===== src/rtl/ascon_init_sched_if.sv =====
`default_nettype none
// ============================================================================
// Module      : ascon_init_sched_if
// Description : Requester, configuration and core-side signal bundle for the
//               Ascon permutation job scheduler.
// Revision    : 1.0 - initial release
// ============================================================================
interface ascon_init_sched_if;
    logic [1:0]          req_valid_i;
    logic [1:0][319:0]   req_state_i;
    logic [1:0]          req_ready_o;
    logic [1:0]          rsp_valid_o;
    logic [1:0]          rsp_ready_i;
    logic [319:0]        rsp_state_o;
    logic                rsp_err_o;
    logic                cfg_valid_i;
    logic [4:0]          cfg_addr_i;
    logic [19:0]         cfg_data_i;
    logic                cfg_ready_o;
    logic                core_start_o;
    logic [319:0]        core_state_o;
    logic                core_upd_sbox_o;
    logic [4:0]          core_sbox_addr_o;
    logic [19:0]         core_sbox_data_o;
    logic                core_busy_i;
    logic                core_intr_i;
    logic [319:0]        core_state_i;
    logic [15:0]         done_cnt_o;

    modport slave (
        input  req_valid_i, req_state_i, rsp_ready_i,
        input  cfg_valid_i, cfg_addr_i, cfg_data_i,
        input  core_busy_i, core_intr_i, core_state_i,
        output req_ready_o, rsp_valid_o, rsp_state_o, rsp_err_o, cfg_ready_o,
        output core_start_o, core_state_o, core_upd_sbox_o,
        output core_sbox_addr_o, core_sbox_data_o, done_cnt_o
    );

    modport master (
        output req_valid_i, req_state_i, rsp_ready_i,
        output cfg_valid_i, cfg_addr_i, cfg_data_i,
        output core_busy_i, core_intr_i, core_state_i,
        input  req_ready_o, rsp_valid_o, rsp_state_o, rsp_err_o, cfg_ready_o,
        input  core_start_o, core_state_o, core_upd_sbox_o,
        input  core_sbox_addr_o, core_sbox_data_o, done_cnt_o
    );
endinterface
`default_nettype wire


===== src/rtl/ascon_init_sched.sv =====
`default_nettype none
// ============================================================================
// Module      : ascon_init_sched
// Description : Arbitrates two requesters onto one Ascon permutation core,
//               forwards S-box table writes and guards jobs with a timeout.
// Revision    : 1.0 - initial release
// ============================================================================
module ascon_init_sched #(
    parameter int TIMEOUT = 20
) (
    input  logic               clk,
    input  logic               rst_n,
    ascon_init_sched_if.slave  bus
);

    localparam int c_cnt_w = $clog2(TIMEOUT + 1);
    localparam logic [c_cnt_w-1:0] c_tmo_last = c_cnt_w'(TIMEOUT - 1);

    typedef enum logic [1:0] {
        S_IDLE  = 2'd0,
        S_START = 2'd1,
        S_WAIT  = 2'd2,
        S_RESP  = 2'd3
    } state_t;

    state_t               r_state;
    state_t               w_state_next;

    logic                 r_rr;
    logic                 r_grant;
    logic [c_cnt_w-1:0]   r_tmo_cnt;
    logic                 r_core_start;
    logic [319:0]         r_core_state;
    logic                 r_upd_sbox;
    logic [4:0]           r_sbox_addr;
    logic [19:0]          r_sbox_data;
    logic [1:0]           r_rsp_valid;
    logic [319:0]         r_rsp_state;
    logic                 r_rsp_err;
    logic [15:0]          r_done_cnt;

    logic                 w_cfg_ready;
    logic [1:0]           w_req_ready;
    logic                 w_gnt_idx;
    logic                 w_cfg_fire;
    logic                 w_req_fire;
    logic                 w_intr_fire;
    logic                 w_tmo_fire;
    logic                 w_rsp_fire;

    always_ff @(posedge clk or negedge rst_n) begin
        if (!rst_n) begin
            r_state <= S_IDLE;
        end else begin
            r_state <= w_state_next;
        end
    end

    always_comb begin
        w_state_next = r_state;
        w_cfg_ready  = 1'b0;
        w_req_ready  = 2'b00;
        w_gnt_idx    = r_rr;
        w_cfg_fire   = 1'b0;
        w_req_fire   = 1'b0;
        w_intr_fire  = 1'b0;
        w_tmo_fire   = 1'b0;
        w_rsp_fire   = 1'b0;
        case (r_state)
            S_IDLE: begin
                w_cfg_ready = 1'b1;
                // Table writes pre-empt jobs; a busy core blocks new grants.
                if (bus.cfg_valid_i) begin
                    w_cfg_fire = 1'b1;
                end else if (!bus.core_busy_i && (bus.req_valid_i != 2'b00)) begin
                    w_gnt_idx    = (bus.req_valid_i == 2'b11) ? r_rr : bus.req_valid_i[1];
                    w_req_ready  = w_gnt_idx ? 2'b10 : 2'b01;
                    w_req_fire   = 1'b1;
                    w_state_next = S_START;
                end
            end
            S_START: begin
                w_state_next = S_WAIT;
            end
            S_WAIT: begin
                if (bus.core_intr_i) begin
                    w_intr_fire  = 1'b1;
                    w_state_next = S_RESP;
                end else if (r_tmo_cnt == c_tmo_last) begin
                    w_tmo_fire   = 1'b1;
                    w_state_next = S_RESP;
                end
            end
            S_RESP: begin
                if (bus.rsp_ready_i[r_grant]) begin
                    w_rsp_fire   = 1'b1;
                    w_state_next = S_IDLE;
                end
            end
            default: begin
                w_state_next = S_IDLE;
            end
        endcase
    end

    always_ff @(posedge clk or negedge rst_n) begin
        if (!rst_n) begin
            r_rr         <= 1'b0;
            r_grant      <= 1'b0;
            r_tmo_cnt    <= '0;
            r_core_start <= 1'b0;
            r_core_state <= '0;
            r_upd_sbox   <= 1'b0;
            r_sbox_addr  <= '0;
            r_sbox_data  <= '0;
            r_rsp_valid  <= 2'b00;
            r_rsp_state  <= '0;
            r_rsp_err    <= 1'b0;
            r_done_cnt   <= '0;
        end else begin
            r_core_start <= w_req_fire;
            r_upd_sbox   <= w_cfg_fire;
            if (w_cfg_fire) begin
                r_sbox_addr <= bus.cfg_addr_i;
                r_sbox_data <= bus.cfg_data_i;
            end
            if (w_req_fire) begin
                r_core_state <= bus.req_state_i[w_gnt_idx];
                r_grant      <= w_gnt_idx;
            end
            if (r_state == S_START) begin
                r_tmo_cnt <= '0;
            end else if (r_state == S_WAIT) begin
                r_tmo_cnt <= r_tmo_cnt + 1'b1;
            end
            // A done pulse coinciding with the timeout still counts as success.
            if (w_intr_fire) begin
                r_rsp_state <= bus.core_state_i;
                r_rsp_err   <= 1'b0;
                r_done_cnt  <= r_done_cnt + 16'd1;
                r_rsp_valid <= r_grant ? 2'b10 : 2'b01;
            end else if (w_tmo_fire) begin
                r_rsp_state <= '0;
                r_rsp_err   <= 1'b1;
                r_rsp_valid <= r_grant ? 2'b10 : 2'b01;
            end
            if (w_rsp_fire) begin
                r_rsp_valid <= 2'b00;
                r_rr        <= ~r_grant;
            end
        end
    end

    assign bus.req_ready_o      = w_req_ready;
    assign bus.cfg_ready_o      = w_cfg_ready;
    assign bus.rsp_valid_o      = r_rsp_valid;
    assign bus.rsp_state_o      = r_rsp_state;
    assign bus.rsp_err_o        = r_rsp_err;
    assign bus.core_start_o     = r_core_start;
    assign bus.core_state_o     = r_core_state;
    assign bus.core_upd_sbox_o  = r_upd_sbox;
    assign bus.core_sbox_addr_o = r_sbox_addr;
    assign bus.core_sbox_data_o = r_sbox_data;
    assign bus.done_cnt_o       = r_done_cnt;

endmodule
`default_nettype wire

===== src/flat_wrapper.sv =====
// flat-port wrapper written by rule: the top's interface ports become plain ports
module ascon_init_sched_flat 
#(
    parameter int TIMEOUT = 20
)
  (clk, rst_n, bus_req_valid_i, bus_req_state_i, bus_rsp_ready_i, bus_cfg_valid_i, bus_cfg_addr_i, bus_cfg_data_i, bus_core_busy_i, bus_core_intr_i, bus_core_state_i, bus_req_ready_o, bus_rsp_valid_o, bus_rsp_state_o, bus_rsp_err_o, bus_cfg_ready_o, bus_core_start_o, bus_core_state_o, bus_core_upd_sbox_o, bus_core_sbox_addr_o, bus_core_sbox_data_o, bus_done_cnt_o);
  ascon_init_sched_if bus_i ();
  input  logic clk;
  input  logic rst_n;
  input wire logic [$bits(bus_i.req_valid_i)-1:0] bus_req_valid_i;
  input wire logic [$bits(bus_i.req_state_i)-1:0] bus_req_state_i;
  input wire logic [$bits(bus_i.rsp_ready_i)-1:0] bus_rsp_ready_i;
  input wire logic [$bits(bus_i.cfg_valid_i)-1:0] bus_cfg_valid_i;
  input wire logic [$bits(bus_i.cfg_addr_i)-1:0] bus_cfg_addr_i;
  input wire logic [$bits(bus_i.cfg_data_i)-1:0] bus_cfg_data_i;
  input wire logic [$bits(bus_i.core_busy_i)-1:0] bus_core_busy_i;
  input wire logic [$bits(bus_i.core_intr_i)-1:0] bus_core_intr_i;
  input wire logic [$bits(bus_i.core_state_i)-1:0] bus_core_state_i;
  output wire logic [$bits(bus_i.req_ready_o)-1:0] bus_req_ready_o;
  output wire logic [$bits(bus_i.rsp_valid_o)-1:0] bus_rsp_valid_o;
  output wire logic [$bits(bus_i.rsp_state_o)-1:0] bus_rsp_state_o;
  output wire logic [$bits(bus_i.rsp_err_o)-1:0] bus_rsp_err_o;
  output wire logic [$bits(bus_i.cfg_ready_o)-1:0] bus_cfg_ready_o;
  output wire logic [$bits(bus_i.core_start_o)-1:0] bus_core_start_o;
  output wire logic [$bits(bus_i.core_state_o)-1:0] bus_core_state_o;
  output wire logic [$bits(bus_i.core_upd_sbox_o)-1:0] bus_core_upd_sbox_o;
  output wire logic [$bits(bus_i.core_sbox_addr_o)-1:0] bus_core_sbox_addr_o;
  output wire logic [$bits(bus_i.core_sbox_data_o)-1:0] bus_core_sbox_data_o;
  output wire logic [$bits(bus_i.done_cnt_o)-1:0] bus_done_cnt_o;
  assign bus_i.req_valid_i = bus_req_valid_i;
  assign bus_i.req_state_i = bus_req_state_i;
  assign bus_i.rsp_ready_i = bus_rsp_ready_i;
  assign bus_i.cfg_valid_i = bus_cfg_valid_i;
  assign bus_i.cfg_addr_i = bus_cfg_addr_i;
  assign bus_i.cfg_data_i = bus_cfg_data_i;
  assign bus_i.core_busy_i = bus_core_busy_i;
  assign bus_i.core_intr_i = bus_core_intr_i;
  assign bus_i.core_state_i = bus_core_state_i;
  assign bus_req_ready_o = bus_i.req_ready_o;
  assign bus_rsp_valid_o = bus_i.rsp_valid_o;
  assign bus_rsp_state_o = bus_i.rsp_state_o;
  assign bus_rsp_err_o = bus_i.rsp_err_o;
  assign bus_cfg_ready_o = bus_i.cfg_ready_o;
  assign bus_core_start_o = bus_i.core_start_o;
  assign bus_core_state_o = bus_i.core_state_o;
  assign bus_core_upd_sbox_o = bus_i.core_upd_sbox_o;
  assign bus_core_sbox_addr_o = bus_i.core_sbox_addr_o;
  assign bus_core_sbox_data_o = bus_i.core_sbox_data_o;
  assign bus_done_cnt_o = bus_i.done_cnt_o;
  ascon_init_sched #(.TIMEOUT(TIMEOUT)) u_core (.clk(clk), .rst_n(rst_n), .bus(bus_i));
endmodule

===== config.mk =====
export PLATFORM = asap7
export DESIGN_NAME = ascon_init_sched_flat
export DESIGN_NICKNAME = d
export VERILOG_FILES = /design/src/rtl/ascon_init_sched_if.sv /design/src/rtl/ascon_init_sched.sv /design/src/flat_wrapper.sv
export SDC_FILE = /design/constraint.sdc
export NUM_CORES = 1
export LEC_CHECK = 0
export ABC_AREA = 1
export CORE_AREA = 1 1 55.9 56.1
export CORNER = BC
export DETAILED_ROUTE_END_ITERATION = 8
export DIE_AREA = 0 0 56.9 57.1
export DONT_BUFFER_PORTS = 1
export PLACE_DENSITY = 0.3
export SLEW_MARGIN = 30
export SYNTH_ARGS = -nofsm -noshare
export SYNTH_HDL_FRONTEND = slang
export SYNTH_SLANG_ARGS = --single-unit
export TNS_END_PERCENT = 10

===== constraint.sdc =====
# times in ps, capacitances in fF
create_clock -name clk -period 250 [get_ports clk]
set_input_delay 37.5 -clock clk [delete_from_list [all_inputs] [get_ports clk]]
set_output_delay 37.5 -clock clk [all_outputs]
set_load 5 [all_outputs]

==> flow_summary.json, run 1 <==
{
  "status": "finished, violations left",
  "failed_checks": "negative hold slack, negative setup slack",
  "syn-cell-area_um2": 493,
  "clock_skew_ps": 6.58,
  "slew_headroom": 0.404,
  "grt_usage": 0.0905,
  "slowest_stage": "BUFx4",
  "yosys_warnings": 1,
  "critPathTopFamily": "buffers and inverters",
  "p_leak_uw": 0.321,
  "hold_ws_ps": -30.3,
  "cts_buffers": 45,
  "post-route-min-period_ps": 273,
  "synth_common_cells": "INVx1, DFFASRHQNx1, AOI21x1",
  "ys_ff_latch": 695,
  "htreeDepth": 2,
  "worstRegToRegCells": 8,
  "diodes": 0,
  "synthCells": 3102,
  "postSynthAreaPerCell_um2": 0.159,
  "hold_path_class": "in -> reg",
  "grt_pass1_vias": 35200,
  "finalCritPeriodShare": 1.09,
  "gp_congestion": 0.641,
  "endpoint": "u_core.bus.rsp_state_o[51]",
  "worst_slew_pin_slew_ps": 191,
  "num_vias": 45600,
  "peakVddDrop_uv": 11300,
  "hold_viol": 455,
  "grt_pass1_wl_um": 32800,
  "synth_cell_types": 27,
  "fin_ws_ps": -22.6,
  "synth_top_area_cell": "DFFASRHQNx1",
  "synth_ff_type": "DFFASRHQNx1",
  "drv_slew": 0,
  "critPathRequiredTime_ps": 310,
  "dieArea_um2": 3250,
  "clk_latency_ps": 77,
  "reg2reg_slack_ps": -23,
  "r2r_end": "u_core.bus.rsp_state_o[51]",
  "clkSinkCount": 695,
  "crit_type": "reg -> reg",
  "synthToLayoutAreaGrowth_pct": 45.5,
  "io_pins": 1683,
  "crit_top_cell": "BUFx3",
  "cpPeakStageDelay_ps": 51,
  "firstDrtPassIters": 4,
  "startpoint_type": "flop",
  "end_kind": "flop",
  "core_area_um2": 3010,
  "ant_nets": 0,
  "crit_chain": "BUFx3 > BUFx3 > INVx1 > NOR2x2 > NAND2x2 > BUFx6f > BUFx4 > AO22x1",
  "path_max_fanout": 33,
  "initial_core_util": 0.164,
  "root_buffer": "BUFx16f",
  "ctsLongestPathBuffers": 3,
  "cts_tree": "done",
  "die_width_um": 56.9,
  "setup_viol": 145,
  "r2r-start": "u_core.r_state[0]",
  "synth_area_leaders": "DFFASRHQNx1, OAI22x1, AO22x1",
  "nets": 6743,
  "clkTransAtPathRegs_ps": 14,
  "wirelength_um": 26100,
  "pre_cts_slack_ps": 7.69,
  "avgRoutedWirePerCell_um": 4.08,
  "grt_max_degree": 68,
  "detail_route.vias_per_cell": 7.13,
  "rsz0062_at_grt": "true",
  "dp_hpwl_um": 21200,
  "synth-async-reset-ratio": 1.00,
  "cp_data_arrival_time_ps": 332,
  "maxCapViolations": 0,
  "max_freq_ghz": 3.67,
  "grt-ovfl-total": 0,
  "fp.dieH_um": 57.1,
  "post-route-drc-count": 0,
  "path_buf_inv": 5,
  "rows": 203,
  "drive_gt1_frac": 0.394,
  "yosysMostFrequentCell": "INVx1",
  "cp.depth": 8,
  "powerDensity_nw_per_um2": 35200,
  "yosysTopAreaCellShare": 0.534,
  "io_buffer_count": 0,
  "startpoint": "u_core.r_state[0]",
  "drtIter0Drc": 837,
  "ys_seq_area_frac": 0.534
}
-- cells by family (layout without fill, tap and decap cells) --
logic type                Yosys count  count (layout)  synth area share
other                               1             695         0.0000887
buffers and inverters             966            2953             0.102
and+or+nand+nor                   100             100            0.0193
AOI/OAI and AO/OA                1330            1330             0.341
xor gates and xnor gates           10              10           0.00325
DFF                               695             695             0.534
-- tightest hold or removal path, cell delays in order --
cell	delay [ps]
BUFx2	11
AOI21x1	6
OAI22x1	6
-- area by class of cell --
| class | instances | area [um^2] |
|---|---|---|
| fillers | 13300 | 2290 |
| flip-flops and latches | 695 | 263 |
| multi-input cells | 1440 | 179 |
| repair buffers | 2163 | 170 |
| inverters | 709 | 31.2 |
| tie cells | 695 | 30.4 |
| clock buffers | 67 | 23.7 |
| well taps | 611 | 17.8 |
| clock inverters | 14 | 2.13 |
-- how the worst min path moves through the flow --
stage	endpoint	from	slack [ps]	cells after the start
final	u_core.bus.core_state_o[216]	bus_req_state_i[536]	-30	3
after floorplan	u_core.bus.core_sbox_addr_o[0]	rst_n	21	0
after global placement	u_core.bus.core_state_o[47]	bus_req_state_i[367]	38	2
after detailed placement	u_core.bus.core_state_o[25]	bus_req_state_i[345]	38	2
after CTS	u_core.bus.core_state_o[185]	bus_req_state_i[505]	-63	2
after global routing	u_core.bus.core_state_o[198]	bus_req_state_i[518]	-42	3
-- report_power, final --
group | internal (uW) | switching [uW] | total (uW)
clock | 2880 | 1790 | 4670
sequential | 7150 | 1180 | 8330
combinational | 3800 | 8500 | 12300
-- per-layer routing --
layer | wire length (um) | global-route usage | up-vias
M7 | 12 | 0 | -
M6 | 47 | 0.00129 | 16
M5 | 1830 | 0.0476 | 64
M4 | 4170 | 0.0757 | 1127
M3 | 11200 | 0.155 | 3779
M2 | 8840 | 0.175 | 25600
M1 | - | - | 15000
-- cell usage in the layout, fill, tap and decap left out --
master       netlist  layout
NAND2x2            2       3
AO22x1           320     320
BUFx24             0      49
TIEHIx1            1     695
OAI22x1          320     320
INVx13             0       1
BUFx3             42     113
BUFx8              0      10
NOR2x1            27      25
BUFx4f             1       4
XOR2x2            10      10
BUFx12             0       9
INVx3              0       3
AND4x1             1       1
CKINVDCx8          0       2
AOI21x1          325     325
AOI211x1           2       2
CKINVDCx12         0       1
INVx4              0       3
BUFx4              1       2
BUFx16f            0       4
INVx5              0       6
BUFx10             0       4
DFFASRHQNx1      695     695
NOR2x2             2       4
AO21x1            33      33
OA21x2             6       6
BUFx12f            0      13
AND3x1            32      32
BUFx2            212    1958
OR4x1              1       1
BUFx6f             1      64
NAND2x1           22      21
OAI21x1          324     324
INVx2              1       2
INVx1            708     705
AND2x2             6       6
NAND3x1            4       4
NOR3x1             3       3
-- per-stage QoR --
stage,power [uW],instance area [um^2],utilization,std cells,TNS [ps]
2_1_floorplan,17100,524,-,3796,0
3_3_place_gp,19300,544,0.181,4332,0
3_5_place_dp,19300,544,0.181,4332,0
4_1_cts,24700,636,0.211,5311,-88.8
5_1_grt,26200,718,0.239,6394,-2353
6_report,25300,718,0.239,6394,-1429
-- repair_timing --
action / in CTS / in global routing
gates resized for setup: 21 / 50
setup endpoints to repair: 2 / 338
cloned: 1 / 6
hold buffers: 886 / 1067
pin swaps: 5 / 12
setup buffers: 12 / 10
hold endpoints to repair: 1007 / 664
-- flip-flops by register name (all words and copies together), names as in the netlist --
name                         count
u_core.r_state                   2
u_core.r_rr                      1
u_core.bus.core_state_o        320
u_core.bus.core_start_o          1
u_core.bus.core_upd_sbox_o       1
u_core.bus.rsp_state_o         320
u_core.bus.core_sbox_addr_o      5
u_core.bus.rsp_err_o             1
u_core.r_grant                   1
u_core.r_tmo_cnt                 5
u_core.bus.rsp_valid_o           2
u_core.bus.core_sbox_data_o     20
u_core.bus.done_cnt_o           16
Note: power is estimated with default switching activity, not from simulation.
==> run 2, diff against run 1 <==
--- a/config.mk
+++ b/config.mk
@@ -11,6 +11,7 @@
 export DETAILED_ROUTE_END_ITERATION = 8
 export DIE_AREA = 0 0 56.9 57.1
 export DONT_BUFFER_PORTS = 1
+export GPL_TIMING_DRIVEN = 0
 export PLACE_DENSITY = 0.3
 export SLEW_MARGIN = 30
 export SYNTH_ARGS = -nofsm -noshare
==> run 2 against run 1 <==
The flow still finishes with violations (negative hold slack, negative setup slack). Die area unchanged. Critical path depth stayed put. Combinational power is essentially flat. Register-to-register slack improved by 10 ps. Non-clock buffer count grew 126. Clock power about the same. First-iteration DRC count shrank 18%. Flip-flop and latch count is the same. Clock skew up 2.5 ps. Global-route usage increased by 0.67 points. Highest routed layer unchanged.
==> flow_summary.json, run 2 (synthesis results as in run 1) <==
{
  "io_pins": 1683,
  "cts_buffers": 45,
  "worst_slew_pin_slew_ps": 303,
  "dieArea_um2": 3250,
  "clkSinkCount": 695,
  "worstRegToRegCells": 12,
  "nets": 6869,
  "powerDensity_nw_per_um2": 34700,
  "wl_m4_um": 4210,
  "gp_congestion": 0.640,
  "r2r_end": "u_core.bus.core_state_o[11]",
  "peakVddDrop_uv": 11000,
  "die_width_um": 56.9,
  "fin_ws_ps": -29.8,
  "rsz0062_at_grt": "true",
  "setup_viol": 197,
  "reg2reg_slack_ps": -12,
  "hold_viol": 506,
  "status": "finished, violations left",
  "num_vias": 45900,
  "instances_no_fill": 6522,
  "grt_max_degree": 146,
  "wl_m3_um": 12300,
  "p_switching_uw": 11600,
  "r2r-start": "u_core.r_state[1]",
  "critPathRequiredTime_ps": 213,
  "hold_ws_ps": -35.1,
  "grt-ovfl-total": 0,
  "p_int_uw": 13600,
  "wirelength_um": 27900,
  "pre_cts_slack_ps": -54.7,
  "firstDrtPassIters": 4,
  "startpoint_type": "flop",
  "avgRoutedWirePerCell_um": 4.28,
  "pwr-share-seq": 0.330,
  "grt_pass1_vias": 36000,
  "root_buffer": "BUFx16f",
  "failed_checks": "negative hold slack, negative setup slack",
  "min_from": "bus_req_state_i[298]",
  "crit_type": "reg -> out",
  "clkTransAtPathRegs_ps": 24,
  "maxCapViolations": 0,
  "utilization": 0.241,
  "p_clk_frac": 0.185,
  "dp_cells": 4414,
  "path_max_fanout": 3,
  "finalCritPeriodShare": 1.12,
  "htreeDepth": 2,
  "drt-m2-wl_um": 9370,
  "cp_data_arrival_time_ps": 242,
  "initial_core_util": 0.164,
  "swShare": 0.461,
  "clock_skew_ps": 9.08,
  "dp_hpwl_um": 22700,
  "final_cell_mix": "BUFx2, INVx1, DFFASRHQNx1, TIEHIx1, AOI21x1",
  "cts_tree": "done",
  "p_leak_uw": 0.323,
  "ant_nets": 0,
  "rows": 203,
  "pwr-share-comb": 0.485,
  "slew_headroom": 0.0520,
  "ctsLongestPathBuffers": 3,
  "post-route-min-period_ps": 280,
  "drive_gt1_frac": 0.407,
  "clk_latency_ps": 78,
  "post-route-drc-count": 0,
  "hold_path_class": "in -> reg",
  "core_area_um2": 3010,
  "final_cell_area_um2": 726,
  "io_buffer_count": 0,
  "max_freq_ghz": 3.57,
  "hold_end": "u_core.bus.core_state_o[298]",
  "diodes": 0,
  "drv_slew": 0,
  "end_kind": "output port",
  "grt_pass1_wl_um": 34800,
  "fp.dieH_um": 57.1,
  "detail_route.vias_per_cell": 7.04,
  "synthToLayoutAreaGrowth_pct": 47.2,
  "whs_path_depth": 3,
  "mostFrequentLayoutCell": "BUFx2",
  "dpl-instance-area_um2": 544,
  "grt_usage": 0.0972,
  "drtIter0Drc": 687
}
[run 2: how the worst max path moves through the flow]
stage                                 start                           end  slack, ps  cells past startpoint
after floorplan                 u_core.r_rr            bus_req_ready_o[0]         41                      6
after global placement                rst_n    u_core.bus.rsp_state_o[45]       -192                      0
after detailed placement        u_core.r_rr  u_core.bus.core_state_o[271]        -55                      8
after CTS                 u_core.r_state[1]            bus_req_ready_o[1]        -54                      6
after global routing      u_core.r_state[0]            bus_req_ready_o[0]        -60                      8
final                     u_core.r_state[1]            bus_req_ready_o[0]        -30                      8
[run 2: critical path, stage by stage, from the launching register on]
cell and delay [ps]:
DFFASRHQNx1 45, AND2x4 20, NAND2x2 11, NOR2x2 14
BUFx6f 19, BUFx6f 13, BUFx12f 12, INVx5 7
NOR2x2 12
[run 2: final cells by class]
cell class	count	area [um^2]
fillers	13400	2280
tie cells	695	30.4
plain buffers	256	24.3
multi-input cells	1440	180
flip-flops and latches	695	263
clock inverters	23	3.06
inverters	709	31.2
repair buffers	2033	154
clock buffers	60	22.8
well taps	611	17.8
[run 2: repair_timing]
item,4_1_cts,5_1_grt
endpoints found under the hold margin,823,764
hold buffers,905,1089
setup endpoints to repair,584,617
setup buffers,21,4
gates cloned,3,0
pin swaps,16,53
[run 2: power groups by stage]
stage	Sequential, uW	Clock [uW]	Combinational [uW]
after floorplan	8230	0	8870
after global placement	8490	0	10900
after detailed placement	8400	0	11000
after CTS	8310	4760	11800
after global routing	8410	4880	12800
final	8310	4660	12200
[run 2: layer usage]
| layer | global-route usage | share of wire | up-vias |
|---|---|---|---|
| M1 | - | - | 15200 |
| M2 | 0.181 | 0.34 | 25800 |
| M3 | 0.173 | 0.44 | 3673 |
| M4 | 0.0809 | 0.15 | 1118 |
| M5 | 0.0489 | 0.068 | 40 |
| M6 | 0.00292 | 0.0039 | 14 |
| M7 | 0.000269 | 0.000036 | - |
[run 2: through the flow]
stage / power (uW) / setup TNS (ps) / hold WS [ps]
2_1_floorplan: 17100 / 0 / 20.6
3_3_place_gp: 19300 / -60309 / 38.0
3_5_place_dp: 19400 / -17096 / 38.0
4_1_cts: 24900 / -330 / -62.4
5_1_grt: 26100 / -5674 / -47.5
6_report: 25200 / -838 / -35.1
